**src/rtl/stream_common_pkg.sv**
```systemverilog
// stream_common -- shared symbol-layout helpers and scoreboard state type.
// Rev 1.0
`default_nettype none

package stream_common;

  localparam int MaxSymbols = 16;

  typedef logic [MaxSymbols*32-1:0] sym_bits_t;

  typedef enum logic [0:0] {
    SB_RUN  = 1'b0,
    SB_FAIL = 1'b1
  } sb_state_e;

  // Sum of the first num symbol widths, each packed as a 32-bit slice.
  function automatic int calc_total(input sym_bits_t bits, input int num);
    int total;
    total = 0;
    for (int i = 0; i < MaxSymbols; i++) begin
      if (i < num) total += int'(bits[i*32 +: 32]);
    end
    return total;
  endfunction

  function automatic int calc_offset(input sym_bits_t bits, input int idx);
    int off;
    off = 0;
    for (int i = 0; i < MaxSymbols; i++) begin
      if (i < idx) off += int'(bits[i*32 +: 32]);
    end
    return off;
  endfunction

endpackage

`default_nettype wire

```
**src/rtl/stream_sb_fifo.sv**
```systemverilog
// stream_sb_fifo -- expected-word buffer with wrap-around pointers (extra MSB).
// Rev 1.0
`default_nettype none

module stream_sb_fifo #(
  parameter int Width = 11,
  parameter int Depth = 16
) (
  input  logic             clk,
  input  logic             rst_n,
  input  logic             push,
  input  logic [Width-1:0] push_data,
  input  logic             pop,
  output logic [Width-1:0] head,
  output logic             full,
  output logic             empty
);

  localparam int Aw = $clog2(Depth);

  logic [Width-1:0] mem [Depth];
  logic [Aw:0]      wr_ptr;
  logic [Aw:0]      rd_ptr;

  assign empty = (wr_ptr == rd_ptr);
  assign full  = (wr_ptr[Aw] != rd_ptr[Aw]) && (wr_ptr[Aw-1:0] == rd_ptr[Aw-1:0]);
  assign head  = mem[rd_ptr[Aw-1:0]];

  always_ff @(posedge clk) begin
    if (push && !full) mem[wr_ptr[Aw-1:0]] <= push_data;
  end

  always_ff @(posedge clk or negedge rst_n) begin
    if (!rst_n) begin
      wr_ptr <= '0;
      rd_ptr <= '0;
    end else begin
      if (push && !full) wr_ptr <= wr_ptr + 1'b1;
      if (pop && !empty) rd_ptr <= rd_ptr + 1'b1;
    end
  end

endmodule

`default_nettype wire

```
**src/rtl/stream_scoreboard.sv**
```systemverilog
// stream_scoreboard -- in-order expected-vs-observed stream checker; watchdog
// built only with macro STREAM_SCOREBOARD_TIMEOUT_EN. Rev 1.0
`default_nettype none

module stream_scoreboard
  import stream_common::*;
#(
  parameter int                       NumSymbols    = 2,
  parameter logic [NumSymbols*32-1:0] SymbolBits    = {32'd8, 32'd2},
  parameter int                       Depth         = 16,
  parameter int                       StopOnError   = 0,
  parameter int                       TimeoutCycles = 1024,
  parameter int                       CountBits     = 16,
  localparam int                      W             = calc_total(sym_bits_t'(SymbolBits), NumSymbols)
) (
  input  logic                  clk,
  input  logic                  rst_n,
  input  logic                  exp_valid,
  output logic                  exp_ready,
  input  logic [W-1:0]          exp_data,
  input  logic                  exp_last,
  input  logic                  din_valid,
  input  logic                  din_ready,
  input  logic [W-1:0]          din_data,
  input  logic                  din_last,
  output logic [NumSymbols-1:0] sym_mismatch,
  output logic                  mismatch,
  output logic [CountBits-1:0]  match_count,
  output logic [CountBits-1:0]  err_count,
  output logic                  done,
  output logic                  err,
  output logic                  timeout
);

  localparam sym_bits_t SymBitsExt = sym_bits_t'(SymbolBits);

  sb_state_e             state;
  sb_state_e             state_next;
  logic                  full;
  logic                  empty;
  logic                  push;
  logic                  pop;
  logic                  txn;
  logic                  underflow;
  logic                  last_diff;
  logic                  cmp_bad;
  logic                  clean;
  logic                  err_event;
  logic                  wd_trip;
  logic [W:0]            head;
  logic [NumSymbols-1:0] sym_diff;
  logic [NumSymbols-1:0] sym_next;

  assign exp_ready = rst_n & ~full & (state == SB_RUN);
  assign push      = exp_valid & exp_ready;
  assign txn       = din_valid & din_ready & (state == SB_RUN);
  assign underflow = txn & empty;
  assign pop       = txn & ~empty;

  stream_sb_fifo #(
    .Width (W + 1),
    .Depth (Depth)
  ) u_fifo (
    .clk       (clk),
    .rst_n     (rst_n),
    .push      (push),
    .push_data ({exp_last, exp_data}),
    .pop       (pop),
    .head      (head),
    .full      (full),
    .empty     (empty)
  );

  // Case inequality so that X/Z on either side counts as a mismatch.
  for (genvar g = 0; g < NumSymbols; g++) begin : g_sym
    localparam int Off = calc_offset(SymBitsExt, g);
    localparam int Sw  = int'(SymBitsExt[g*32 +: 32]);
    assign sym_diff[g] = (head[Off +: Sw] !== din_data[Off +: Sw]);
  end

  assign last_diff = (head[W] !== din_last);

  always_comb begin
    sym_next = sym_diff;
    if (underflow || last_diff) sym_next = '1;
  end

  assign cmp_bad   = txn & (|sym_next);
  assign clean     = txn & ~(|sym_next);
  assign err_event = cmp_bad | wd_trip;

  always_ff @(posedge clk or negedge rst_n) begin
    if (!rst_n) begin
      sym_mismatch <= '0;
      mismatch     <= 1'b0;
      match_count  <= '0;
      err_count    <= '0;
      done         <= 1'b0;
      err          <= 1'b0;
    end else begin
      mismatch <= cmp_bad;
      if (txn) sym_mismatch <= sym_next;
      if (clean && (match_count != '1)) match_count <= match_count + 1'b1;
      if (err_event && (err_count != '1)) err_count <= err_count + 1'b1;
      if (pop && head[W]) done <= 1'b1;
      if (err_event) err <= 1'b1;
    end
  end

  always_ff @(posedge clk or negedge rst_n) begin
    if (!rst_n) state <= SB_RUN;
    else        state <= state_next;
  end

  always_comb begin
    state_next = state;
    if ((state == SB_RUN) && (StopOnError != 0) && err_event) state_next = SB_FAIL;
  end

`ifdef STREAM_SCOREBOARD_TIMEOUT_EN
  localparam int WdBits = $clog2(TimeoutCycles + 1);

  logic [WdBits-1:0] wd_count;
  logic              wd_active;
  logic              timeout_q;

  // The trip fires on the cycle the count would reach TimeoutCycles.
  assign wd_active = ~empty & ~txn & (state == SB_RUN);
  assign wd_trip   = wd_active && (wd_count == WdBits'(TimeoutCycles - 1));
  assign timeout   = timeout_q;

  always_ff @(posedge clk or negedge rst_n) begin
    if (!rst_n) begin
      wd_count  <= '0;
      timeout_q <= 1'b0;
    end else begin
      if (txn || wd_trip) wd_count <= '0;
      else if (wd_active) wd_count <= wd_count + 1'b1;
      if (wd_trip) timeout_q <= 1'b1;
    end
  end
`else
  assign wd_trip = 1'b0;
  assign timeout = 1'b0;
`endif

endmodule

`default_nettype wire

```
**config.mk**
```make
export PLATFORM = ihp-sg13g2
export DESIGN_NAME = stream_scoreboard
export DESIGN_NICKNAME = d
export VERILOG_FILES = /design/src/rtl/stream_common_pkg.sv /design/src/rtl/stream_sb_fifo.sv /design/src/rtl/stream_scoreboard.sv
export SDC_FILE = /design/constraint.sdc
export NUM_CORES = 1
export LEC_CHECK = 0
export ABC_AREA = 0
export BUFFER_PORTS_ARGS = -buffer_cell sg13g2_buf_2
export CORE_UTILIZATION = 40
export DETAILED_ROUTE_END_ITERATION = 8
export GPL_TIMING_DRIVEN = 0
export SLEW_MARGIN = 20
export SYNTH_ARGS = -nofsm -noshare
export SYNTH_HDL_FRONTEND = slang
export SYNTH_SLANG_ARGS = --single-unit
```
**constraint.sdc**
```tcl
create_clock -name clk -period 2.5 [get_ports clk]
set_input_delay 0.125 -clock clk [delete_from_list [all_inputs] [get_ports clk]]
set_output_delay 0.125 -clock clk [all_outputs]
set_load 0.01 [all_outputs]
```
==> results of run 1 <==
==> flip-flops by register name (all words and copies together) (netlist names) <==
| register | flops |
|---|---|
| err_count | 16 |
| done | 1 |
| match_count | 16 |
| mismatch | 1 |
| u_fifo.mem | 176 |
| u_fifo.wr_ptr | 5 |
| u_fifo.rd_ptr | 5 |
| sym_mismatch | 2 |
| err | 1 |
==> cell usage after synthesis, drive strengths merged, types with 5 or more instances <==
master  instances
mux2          223
nor4            7
buf            69
xnor2          36
dfrbpq        223
xor2           23
and4            6
nor2           11
inv            12
nor2b           5
nand3          17
nand2          25
mux4           38
nand2b          5
nor3           13
and2           12
nand4          12
==> worst max-delay path, delay by kind of cell (launching register included) <==
family / cells / cell delay [ns]
AO/OA/AOI/OAI: 1 / 0.09
XOR/XNOR: 2 / 0.20
buffers and inverters: 8 / 0.98
multiplexers: 2 / 0.40
flip-flops: 1 / 0.19
AND/OR/NAND/NOR: 3 / 0.34
==> layout make-up <==
type                    count  share of cell area (%)
multi-input cells         454                   33.15
flip-flops and latches    223                   47.38
tie cells                 177                   5.572
inverters                  12                  0.3227
plain buffers              69                   3.116
clock buffers              33                   6.020
repair buffers            112                   4.407
clock inverters             1                 0.02361
==> routing by layer <==
metal | up-vias | part of all wire [%] | GRT usage (%)
Metal5 | - | 0 | 0
Metal3 | 70 | 47 | 12.36
Metal1 | 3401 | - | -
Metal4 | 0 | 1.8 | 0.1796
Metal2 | 2918 | 51 | 17.25
==> timing repair <==
action | 4_1_cts | 5_1_grt
setup buffers | 4 | 1
endpoints found under the setup margin | 163 | 126
resized for setup | 16 | 22
pin swaps | 4 | 1
hold endpoints to repair | 0 | 0
cloned | 0 | 0
==> cell families after synthesis <==
logic type	Yosys count
other	2
AND/OR/NAND/NOR	125
XOR/XNOR	59
AO/OA/AOI/OAI	9
flip-flops	223
buffers and inverters	81
multiplexers	261
==> power by group <==
part	switching [uW]	total, uW	internal, uW
Combinational	1370	3620	2250
Clock	1010	2780	1770
Sequential	460	7170	6710
Total	2840	13600	10700
==> per-stage QoR <==
stage / setup slack [ns] / hold WS, ns / util, % / area (um2) / cells
after global routing: -0.0002354 / 0.08967 / 48.78 / 23060 / 1081
after global placement: 0.1580 / 0.2769 / 44.69 / 21120 / 988
after CTS: 0.01328 / 0.08273 / 48.62 / 22980 / 1080
after detailed placement: -0.6093 / 0.2794 / 45.52 / 21510 / 1042
final: 0.1572 / 0.09909 / 48.78 / 23060 / 1081
after floorplan: 0.6722 / 0.2220 / - / 20640 / 935
==> worst min path at each step <==
stage / startpoint / end
2_1_floorplan: rst_n / done$_DFFE_PN0P_
3_3_place_gp: done$_DFFE_PN0P_ / done$_DFFE_PN0P_
3_5_place_dp: done$_DFFE_PN0P_ / done$_DFFE_PN0P_
4_1_cts: exp_data[9] / u_fifo.mem[14][9]$_DFFE_PP_
5_1_grt: exp_data[9] / u_fifo.mem[14][9]$_DFFE_PP_
6_report: exp_data[8] / u_fifo.mem[15][8]$_DFFE_PP_
==> impl_summary.log, run 1 <==
INFO  metric ctsLongestPathBuffers = 3
INFO  metric synth_compound_area_share = 0.5337%
INFO  metric cp_cell_sequence = buf_8 > buf_16 > buf_4 > buf_4 > buf_2 > mux2_1 > mux4_1 > xor2_1 > nor3_1 > a22oi_1 > buf_4 > nor4_2 > buf_4 > buf_2 > nor2_1 > xor2_1
INFO  metric netlist_area = roughly 19000 um2
INFO  metric worst_slew_pin_slew = between 0.3 and 0.4 ns
INFO  metric via_count = about 6400
INFO  metric fillerInstances = ~2600
INFO  metric metal4RoutedLength = 637 um
INFO  metric syn_to_final_growth = 19.02%
INFO  metric metal2_wl = between 15000 and 20000 um
INFO  metric timing.slew.headroom = between 80% and 90%
INFO  metric num_antenna_cells = 0
INFO  metric worst_setup_path_end_kind = flop
INFO  metric routed_wirelength = about 36000 um
INFO  metric cts_h_tree_depth = 2
INFO  metric final_setup_skew = roughly 0.006 ns
INFO  metric postSynth.topFlopCell = sg13g2_dfrbpq_1
INFO  metric share_of_synthesized_area_spent_on_multiplexers = between 20% and 30%
INFO  metric crit_fanout = 8
INFO  metric finalCriticalPeriod = about 2.3 ns
INFO  metric floorplan.die_area = 65060 um2
INFO  metric tritoncts = done
INFO  metric taps = 0
INFO  metric drt-initial-drc-count = 266
INFO  metric final_cell_mix = sg13g2_mux2_1 (223), sg13g2_dfrbpq_1 (223), sg13g2_tiehi (176), sg13g2_buf_2 (81), sg13g2_buf_1 (74)
INFO  metric grt_pass1_wl = around 54000 um
INFO  metric slew_violations = 0
INFO  metric syn_area_per_cell = approximately 25 um2
INFO  metric dpl.hpwl = around 27000 um
INFO  metric grt_start_max_net_pins = 9
INFO  metric fanout_violations = 0
INFO  metric critPathMaxStageDelay = 0.20 ns
INFO  metric synth_area_leader_cell = sg13g2_dfrbpq_1
INFO  metric startpoint_type = flop
INFO  metric finalSetupViolations = 0
INFO  metric number_of_antenna_violations_at_the_first_check_in_global_routing = 0
INFO  metric worstReg2RegStart = u_fifo.rd_ptr[0]$_DFFE_PN0P_
INFO  metric clkSinkCount = between 200 and 250
INFO  metric worst_r2r_setup_slack = 0.16 ns
INFO  metric detail_route.wl_per_cell = roughly 33 um
INFO  metric timing.critical_path.slowest_stage_cell = sg13g2_mux2_1
INFO  metric final.period_utilization = around 94%
INFO  metric synthSimpleGateAreaFrac = 6.145%
INFO  metric endpoint_of_the_most_critical_register_to_register_path = err_count[4]$_DFFE_PN0P_
INFO  metric detail_route.drc_violations = 0
INFO  metric worst_hold_path_type = in2reg
INFO  metric clock.fmax = 0.4268 GHz
INFO  metric multiInputGateArea = ~7600 um2
INFO  metric worst-endpoint-arrival = approximately 2.5 ns
INFO  metric seq_area = roughly 11000 um2
INFO  metric yosys_warnings = 1
INFO  metric worst_r2r_path_depth = 16
INFO  metric metal3RoutedLength = between 15000 and 20000 um
INFO  metric final_nets = about 1100
INFO  metric core_region_area = roughly 47000 um2
INFO  metric ir_drop = approximately 3800 uV
INFO  metric pwr_density_cell = between 500 and 600 nW/um2
INFO  metric cap_viol_max_count = 0
INFO  metric cts_inserted_buffers = 33
INFO  metric ys_ff_latch = around 220
INFO  metric ctsHoldBuffers = 0
INFO  metric outcome = complete, no violations
INFO  metric leakagePower = about 1.7 uW
INFO  metric routed_via_density = around 5.9
INFO  metric die_h = between 200 and 300 um
INFO  metric number_of_hold_slack_violations_in_the_final_timing_report = 0
INFO  metric start_util = 40.98%
INFO  metric dr.pass1.iters = 4
INFO  metric startpoint = u_fifo.rd_ptr[0]$_DFFE_PN0P_
INFO  metric synthXorXnorAreaFrac = 4.421%
INFO  metric cts_root_buffer = sg13g2_buf_8
INFO  metric die_w = roughly 260 um
INFO  metric synth_cells = between 700 and 800
INFO  metric io_buffer_count = 53
INFO  metric worst_ep_required_time = 2.68 ns
INFO  metric timing.hold.worst_path_depth = 2
INFO  metric netlist.area_leader.share = a little under three fifths
INFO  metric synth.lib_cells_used.distinct = 34
INFO  metric critPathMostFrequentCell = sg13g2_buf_4
INFO  metric endpoint = err_count[4]$_DFFE_PN0P_
INFO  metric grt_util_all_layers = around 7.3%
INFO  metric final_layout_size_suffix_gt1_share = a little over an eighth
INFO  metric grt_pass1_vias = approximately 6900
INFO  metric floorplan.rows = between 50 and 60
INFO  metric clkLatencyLatePin = about 0.3 ns
INFO  metric power.total = approximately 14000 uW
INFO  metric worst_setup_hold_path_clk_slew = about 0.030 ns
INFO  metric gpl.final_weighted_congestion = about 0.46
INFO  metric postRouteAntennaNets = 0
INFO  metric io-pin-count = 66
INFO  metric synth_seq_area_share = 56.40%
INFO  metric cell_types_with_the_largest_area_share_after_synthesis = sg13g2_dfrbpq_1 (56%), sg13g2_mux2_1 (21%), sg13g2_mux4_1 (7.5%)
INFO  metric gr-total-overflow = 0
INFO  metric setup.worst_path.class = reg2reg
INFO  metric synth_comb_area_leader = multiplexers
INFO  metric finalSetupTns = 0 ns
Power figures use the tool's default switching activity.
==> run 2, diff against run 1 <==
==> constraint.sdc (replaced) <==
create_clock -name clk -period 2.2 [get_ports clk]
set_input_delay 0.11 -clock clk [delete_from_list [all_inputs] [get_ports clk]]
set_output_delay 0.11 -clock clk [all_outputs]
set_load 0.01 [all_outputs]
==> run 2 against run 1 <==
Combinational power rose by 22%. Design area rose by 2.2%. Wire length rose by 0.84%. Via count rose by 0.55%. Sequential share of layout area fell by 1.0 points. Setup slack got worse by 0.020 ns. Clock power rose by 14%. Critical path type unchanged. Critical endpoint is now err_count[6]$_DFFE_PN0P_. Largest power group unchanged. Highest routed layer is now Metal5.
==> impl_summary.log, run 2 (synthesis gave the netlist of run 1 again) <==
INFO  metric worst-endpoint-arrival = 2.24 ns (-0.28 ns)
INFO  metric die_h = 255.1 um (unchanged)
INFO  metric timing.critical_path.slowest_stage_cell = sg13g2_dfrbpq_2
INFO  metric finalNonFillerCells = 1086 (+0.46%)
INFO  metric cts_h_tree_depth = 2 (unchanged)
INFO  metric grt_pass1_wl = 53760 um (+0.39%)
INFO  metric clkSinkCount = 223 (unchanged)
INFO  metric detail_route.drc_violations = 0 (unchanged)
INFO  metric final_setup_skew = 0.006902 ns (+0.0009511 ns)
INFO  metric rsz0062_at_grt = yes
INFO  metric startpoint = u_fifo.rd_ptr[0]$_DFFE_PN0P_
INFO  metric worst_setup_path_end_kind = flop
INFO  metric crit_fanout = 8 (unchanged)
INFO  metric cap_viol_max_count = 0 (unchanged)
INFO  metric grt_most_used_layer = Metal2
INFO  metric slew_violations = 0 (unchanged)
INFO  metric tritoncts = done
INFO  metric clock.fmax = 0.4848 GHz (+14%)
INFO  metric finalSetupViolations = 0 (unchanged)
INFO  metric worst_ep_required_time = 2.38 ns (-0.30 ns)
INFO  metric finalSetupTns = 0 ns (unchanged)
INFO  metric dr.pass1.iters = 4 (unchanged)
INFO  metric number_of_hold_slack_violations_in_the_final_timing_report = 0 (unchanged)
INFO  metric placed_cells = 1042 (unchanged)
INFO  metric grt.metal3_usage = 12.37% (about the same)
INFO  metric worst_setup_hold_path_clk_slew = 0.03 ns (about the same)
INFO  metric timing.slew.headroom = 89.57% (+4.2 points)
INFO  metric leakagePower = 1.655 uW (-1.0%)
INFO  metric io-pin-count = 66 (unchanged)
INFO  metric final_layout_size_suffix_gt1_share = 15.19% (+1.7 points)
INFO  metric largest_register_ffs = 176 (unchanged)
INFO  metric gr-total-overflow = 0 (unchanged)
INFO  metric startpoint_type = flop
INFO  metric final.period_utilization = 93.75% (about the same)
INFO  metric via_count = 6424 (+0.55%)
INFO  metric clkLatencyLatePin = 0.30 ns (about the same)
INFO  metric io_buffer_count = 53 (unchanged)
INFO  metric fanout_violations = 0 (unchanged)
INFO  metric ctsLongestPathBuffers = 3 (unchanged)
INFO  metric floorplan.rows = 57 (unchanged)
INFO  metric endpoint = err_count[6]$_DFFE_PN0P_
INFO  metric whs = 0.08174 ns (-0.01735 ns)
INFO  metric outcome = complete, no violations
INFO  metric number_of_antenna_violations_at_the_first_check_in_global_routing = 0 (unchanged)
INFO  metric grt_util_all_layers = 7.359% (+0.029 points)
INFO  metric critPathMaxStageDelay = 0.19 ns (about the same)
INFO  metric ir_drop = 4266 uV (+12%)
INFO  metric multiInputGateArea = 7709 um2 (+0.85%)
INFO  metric cts_root_buffer = sg13g2_buf_8
INFO  metric ctsHoldBuffers = 0 (unchanged)
INFO  metric syn_to_final_growth = 21.69%
INFO  metric worst_hold_path_type = in2reg
INFO  metric stdcell_area = 23570 um2 (+2.2%)
INFO  metric worstReg2RegStart = u_fifo.rd_ptr[0]$_DFFE_PN0P_
INFO  metric postRouteAntennaNets = 0 (unchanged)
INFO  metric floorplan.die_area = 65060 um2 (unchanged)
INFO  metric pwr_density_cell = 666.6 nW/um2 (+13%)
INFO  metric taps = 0 (unchanged)
INFO  metric grt_start_max_net_pins = 9 (unchanged)
INFO  metric placedInstanceArea = 21510 um2 (unchanged)
INFO  metric metal4_track_demand_over_resource = 0.1596% (-0.020 points)
INFO  metric core_region_area = 47260 um2 (unchanged)
INFO  metric dpl.hpwl = 26820 um (unchanged)
INFO  metric routed_wirelength = 36370 um (+0.84%)
INFO  metric seq_area = 10930 um2 (about the same)
INFO  metric final_core_util = 49.88% (+1.1 points)
INFO  metric routed_via_density = 5.915 (about the same)
INFO  metric worst_slew_pin_slew = 0.2615 ns (-0.1061 ns)
INFO  metric worst_r2r_path_depth = 17 (+1)
INFO  metric worst_r2r_setup_slack = 0.14 ns (-0.02 ns)
INFO  metric grt_pass1_vias = 6952 (+0.26%)
INFO  metric fillerInstances = 2518 (-1.4%)
INFO  metric drt-initial-drc-count = 274 (+3.0%)
INFO  metric final_nets = 1114 (+0.45%)
INFO  metric detail_route.wl_per_cell = 33.49 um (+0.38%)
INFO  metric start_util = 40.98% (unchanged)
INFO  metric gpl.final_weighted_congestion = 0.4602 (unchanged)
INFO  metric die_w = 255.1 um (unchanged)
INFO  metric final_cell_mix = sg13g2_mux2_1 (222), sg13g2_dfrbpq_1 (222), sg13g2_tiehi (176), sg13g2_buf_1 (73), sg13g2_buf_2 (63)
INFO  metric critPathMostFrequentCell = sg13g2_buf_4
INFO  metric setup.worst_path.class = reg2reg
INFO  metric metal2_resource_use_gr = 17.39% (+0.14 points)
INFO  metric cp_cell_sequence = buf_8 > buf_16 > buf_16 > buf_4 > buf_8 > mux4_1 > mux2_1 > xor2_1 > nor3_2 > a22oi_1 > buf_4 > buf_1 > nor4_2 > buf_4 > buf_2 > nor3_2 > xnor2_1
INFO  metric cts_inserted_buffers = 33 (unchanged)
INFO  metric endpoint_of_the_most_critical_register_to_register_path = err_count[6]$_DFFE_PN0P_
INFO  metric finalCriticalPeriod = 2.063 ns (-0.2803 ns)
INFO  metric num_antenna_cells = 0 (unchanged)
[run 2: how the worst min path moves through the flow]
stage | startpoint | to | slack (ns) | depth (start not counted)
after floorplan | rst_n | done$_DFFE_PN0P_ | 0.21 | 0
after global placement | done$_DFFE_PN0P_ | done$_DFFE_PN0P_ | 0.28 | 1
after detailed placement | done$_DFFE_PN0P_ | done$_DFFE_PN0P_ | 0.28 | 1
after CTS | exp_data[9] | u_fifo.mem[14][9]$_DFFE_PP_ | 0.07 | 2
after global routing | exp_data[9] | u_fifo.mem[14][9]$_DFFE_PP_ | 0.07 | 2
final | exp_data[8] | u_fifo.mem[15][8]$_DFFE_PP_ | 0.08 | 2
[run 2: report_power, final]
part | total (uW) | internal, uW | switching, uW
clock network | 3160 | 2010 | 1150
logic | 4400 | 2780 | 1620
registers | 8160 | 7630 | 525
total | 15700 | 12400 | 3300
[run 2: per-layer routing]
metal	routed length (um)	vias up
Metal4	497	3
Metal3	16920	65
Metal2	18940	2941
Metal1	-	3415
Metal5	8	-
[run 2: metrics by stage]
| step | worst slack (ns) | power, uW |
|---|---|---|
| floorplan | 0.3722 | 11240 |
| CTS | 0.003636 | 15600 |
| global route | -0.005101 | 16330 |
| detailed placement | -0.9093 | 12290 |
| global placement | -0.1420 | 12080 |
| finish | 0.1375 | 15710 |
[run 2: repair_timing]
item                                    in CTS  in global routing
endpoints found under the setup margin     178                151
pin swaps                                    5                 12
gates resized for setup                     62                 45
setup buffers                                7                  4
[run 2: area by class of cell]
cell class | instances | area share [%]
plain buffers | 68 | 3.248
inverters | 12 | 0.3310
repair buffers | 118 | 6.004
multi-input cells | 454 | 32.70
flip-flops and latches | 223 | 46.35
clock inverters | 1 | 0.02309
clock buffers | 33 | 5.888
tie cells | 177 | 5.450
[run 2: critical path, delay by kind of cell, from the launching register on]
kind	cells	cell delay, ns
XOR/XNOR	2	0.21
AO/OA/AOI/OAI	1	0.08
buffers and inverters	9	0.88
multiplexers	2	0.28
flip-flops	1	0.19
AND/OR/NAND/NOR	3	0.31
==> run 3, diff against run 2 <==
--- a/config.mk
+++ b/config.mk
@@ -7,7 +7,8 @@
 export LEC_CHECK = 0
 export ABC_AREA = 0
 export BUFFER_PORTS_ARGS = -buffer_cell sg13g2_buf_2
-export CORE_UTILIZATION = 40
+export CAP_MARGIN = 15
+export CORE_UTILIZATION = 39
 export DETAILED_ROUTE_END_ITERATION = 8
 export GPL_TIMING_DRIVEN = 0
 export SLEW_MARGIN = 20
==> run 3 against run 2 <==
Total power shrank 0.10%. Design area shrank 0.42%. Wire length grew 1.7%. Maximum frequency shrank 0.47%. Core utilization shrank 1.7 points. Critical path depth shrank 1. Die area grew 2.2%. Clock skew is essentially flat. Largest cell class unchanged.
==> impl_summary.log, run 3 (synthesis gave the netlist of run 1 again) <==
INFO  metric floorplan.die_area = 66490 um2 (+2.2%)
INFO  metric clock.fmax = 0.4826 GHz (-0.47%)
INFO  metric fanout_violations = 0 (unchanged)
INFO  metric cts_h_tree_depth = 2 (unchanged)
INFO  metric final.period_utilization = 94.19% (+0.44 points)
INFO  metric ir_drop = 7191 uV (+69%)
INFO  metric postRouteAntennaNets = 0 (unchanged)
INFO  metric startpoint_type = flop
INFO  metric ctsHoldBuffers = 0 (unchanged)
INFO  metric grt_pass1_wl = 54040 um (+0.52%)
INFO  metric detail_route.wl_per_cell = 34.09 um (+1.8%)
INFO  metric ctsLongestPathBuffers = 3 (unchanged)
INFO  metric tritoncts = done
INFO  metric num_antenna_cells = 0 (unchanged)
INFO  metric outcome = complete, no violations
INFO  metric number_of_antenna_violations_at_the_first_check_in_global_routing = 0 (unchanged)
INFO  metric worst_hold_path_type = in2reg
INFO  metric finalSetupViolations = 0 (unchanged)
INFO  metric slew_violations = 0 (unchanged)
INFO  metric power.total = 15700 uW (-0.10%)
INFO  metric grt_util_all_layers = 7.297% (-0.062 points)
INFO  metric largest_register_ffs = 176 (unchanged)
INFO  metric die_w = 257.9 um (+1.1%)
INFO  metric cts_inserted_buffers = 33 (unchanged)
INFO  metric detail_route.drc_violations = 0 (unchanged)
INFO  metric finalNonFillerCells = 1085 (-0.092%)
INFO  metric cts_root_buffer = sg13g2_buf_8
INFO  metric worst_setup_path_end_kind = flop
INFO  metric pwr_density_cell = 668.7 nW/um2 (+0.32%)
INFO  metric dr.pass1.iters = 5 (+1)
INFO  metric leakagePower = 1.749 uW (+5.7%)
INFO  metric setup.worst_path.class = reg2reg
INFO  metric final_nets = 1113 (-0.090%)
INFO  metric core_region_area = 48720 um2 (+3.1%)
INFO  metric final_setup_skew = 0.007266 ns (+0.0003638 ns)
INFO  metric metal3RoutedLength = 17450 um (+3.1%)
INFO  metric crit_fanout = 8 (unchanged)
INFO  metric final_cell_mix = sg13g2_dfrbpq_1 (223), sg13g2_mux2_1 (222), sg13g2_tiehi (176), sg13g2_buf_1 (70), sg13g2_buf_2 (67)
INFO  metric io-pin-count = 66 (unchanged)
INFO  metric routed_wirelength = 36990 um (+1.7%)
INFO  metric gpl.final_weighted_congestion = 0.4583 (-0.41%)
INFO  metric worst-endpoint-arrival = 2.26 ns (+0.02 ns)
INFO  metric die_h = 257.9 um (+1.1%)
INFO  metric start_util = 39.76% (-1.2 points)
INFO  metric fillerInstances = 2654 (+5.4%)
INFO  metric io_buffer_count = 53 (unchanged)
INFO  metric clkLatencyLatePin = 0.31 ns (about the same)
INFO  metric placed_cells = 1043 (+0.096%)
INFO  metric metal4RoutedLength = 531 um (+6.8%)
INFO  metric grt_pass1_vias = 7034 (+1.2%)
INFO  metric worst_setup_hold_path_clk_slew = 0.03 ns (about the same)
INFO  metric gr-total-overflow = 0 (unchanged)
INFO  metric worst_slew_pin_slew = 0.3244 ns (+0.06296 ns)
INFO  metric drt-initial-drc-count = 305 (+11%)
INFO  metric finalCriticalPeriod = 2.072 ns (+0.009694 ns)
INFO  metric grt_start_max_net_pins = 9 (unchanged)
INFO  metric layout_commonest_cell = sg13g2_dfrbpq_1
INFO  metric routed_via_density = 5.966 (+0.86%)
INFO  metric rsz0062_at_grt = no
INFO  metric via_count = 6473 (+0.76%)
INFO  metric worst_ep_required_time = 2.38 ns (about the same)
INFO  metric number_of_hold_slack_violations_in_the_final_timing_report = 0 (unchanged)
INFO  metric cap_viol_max_count = 0 (unchanged)
INFO  metric dpl.hpwl = 27380 um (+2.1%)
INFO  metric taps = 0 (unchanged)
INFO  metric floorplan.rows = 58 (+1.8%)
INFO  metric timing.slew.headroom = 87.06% (-2.5 points)
INFO  metric metal2_wl = 19000 um (+0.31%)
INFO  metric final_layout_size_suffix_gt1_share = 15.12% (-0.078 points)
INFO  metric clkSinkCount = 223 (unchanged)
INFO  metric syn_to_final_growth = 21.18%
[run 3: metrics by stage]
stage	hold WS [ns]	area, um2	setup WS (ns)	util [%]	TNS (ns)
3_5_place_dp	0.2817	21520	-1.056	44.17	-78.78
5_1_grt	0.07275	23470	0.0003031	48.18	0
2_1_floorplan	0.2070	20640	0.3722	-	0
6_report	0.08186	23470	0.1278	48.18	0
4_1_cts	0.05989	23230	-0.006013	47.68	-0.009555
3_3_place_gp	0.2793	21120	-0.2319	43.35	-4.367
[run 3: cell type report]
class	count	area, um2	area share (%)
inverter	12	74.39	0.3169
sequential	223	10920	46.54
clock inverter	1	5.443	0.02319
buffer	65	713.1	3.038
clock buffer	33	1388	5.913
tie	177	1285	5.473
timing repair buffer	120	1392	5.929
multi-input combinational	454	7691	32.77
[run 3: worst paths after layout]
kind                                                   start                            to  slack (ns)  depth (start not counted)
worst max-delay path            u_fifo.rd_ptr[0]$_DFFE_PN0P_   match_count[10]$_DFFE_PN0P_        0.13                         16
worst min-delay path                             exp_data[8]   u_fifo.mem[15][8]$_DFFE_PP_        0.08                          2
worst max register to register  u_fifo.rd_ptr[0]$_DFFE_PN0P_   match_count[10]$_DFFE_PN0P_        0.13                         16
worst min register to register  u_fifo.wr_ptr[4]$_DFFE_PN0P_  u_fifo.wr_ptr[4]$_DFFE_PN0P_        0.29                          1
max in group asynchronous                              rst_n   match_count[13]$_DFFE_PN0P_        1.50                          4
min in group asynchronous                              rst_n    match_count[9]$_DFFE_PN0P_        0.13                          2
[run 3: where the power goes]
part | switching [uW] | internal, uW | total, uW
Sequential | 518 | 7630 | 8150
Combinational | 1630 | 2750 | 4380
Clock | 1160 | 2010 | 3170
[run 3: metal layers]
layer	GRT usage [%]	vias up	share of wire (%)
Metal3	12.50	76	47
Metal2	16.93	2976	51
Metal4	0.1496	0	1.4
Metal1	-	3421	-
Metal5	0	-	0
[run 3: critical path, cell delays in order, from the launching register on]
cell             delay [ns]
sg13g2_dfrbpq_1        0.19
sg13g2_buf_8           0.09
sg13g2_buf_16          0.07
sg13g2_buf_4           0.09
sg13g2_buf_4           0.14
sg13g2_mux2_1          0.18
sg13g2_mux4_1          0.20
sg13g2_xor2_1          0.11
sg13g2_nor3_2          0.10
sg13g2_a22oi_1         0.09
sg13g2_buf_4           0.11
sg13g2_nor4_2          0.09
sg13g2_buf_2           0.12
sg13g2_buf_8           0.08
sg13g2_buf_8           0.07
sg13g2_nand3_1         0.10
sg13g2_xnor2_1         0.11
[run 3: timing repair]
action | 4_1_cts | 5_1_grt
pin swaps | 6 | 9
endpoints found under the setup margin | 178 | 157
setup buffers | 7 | 6
gates resized for setup | 66 | 31
hold endpoints to repair | 0 | 0
gates cloned | 0 | 0
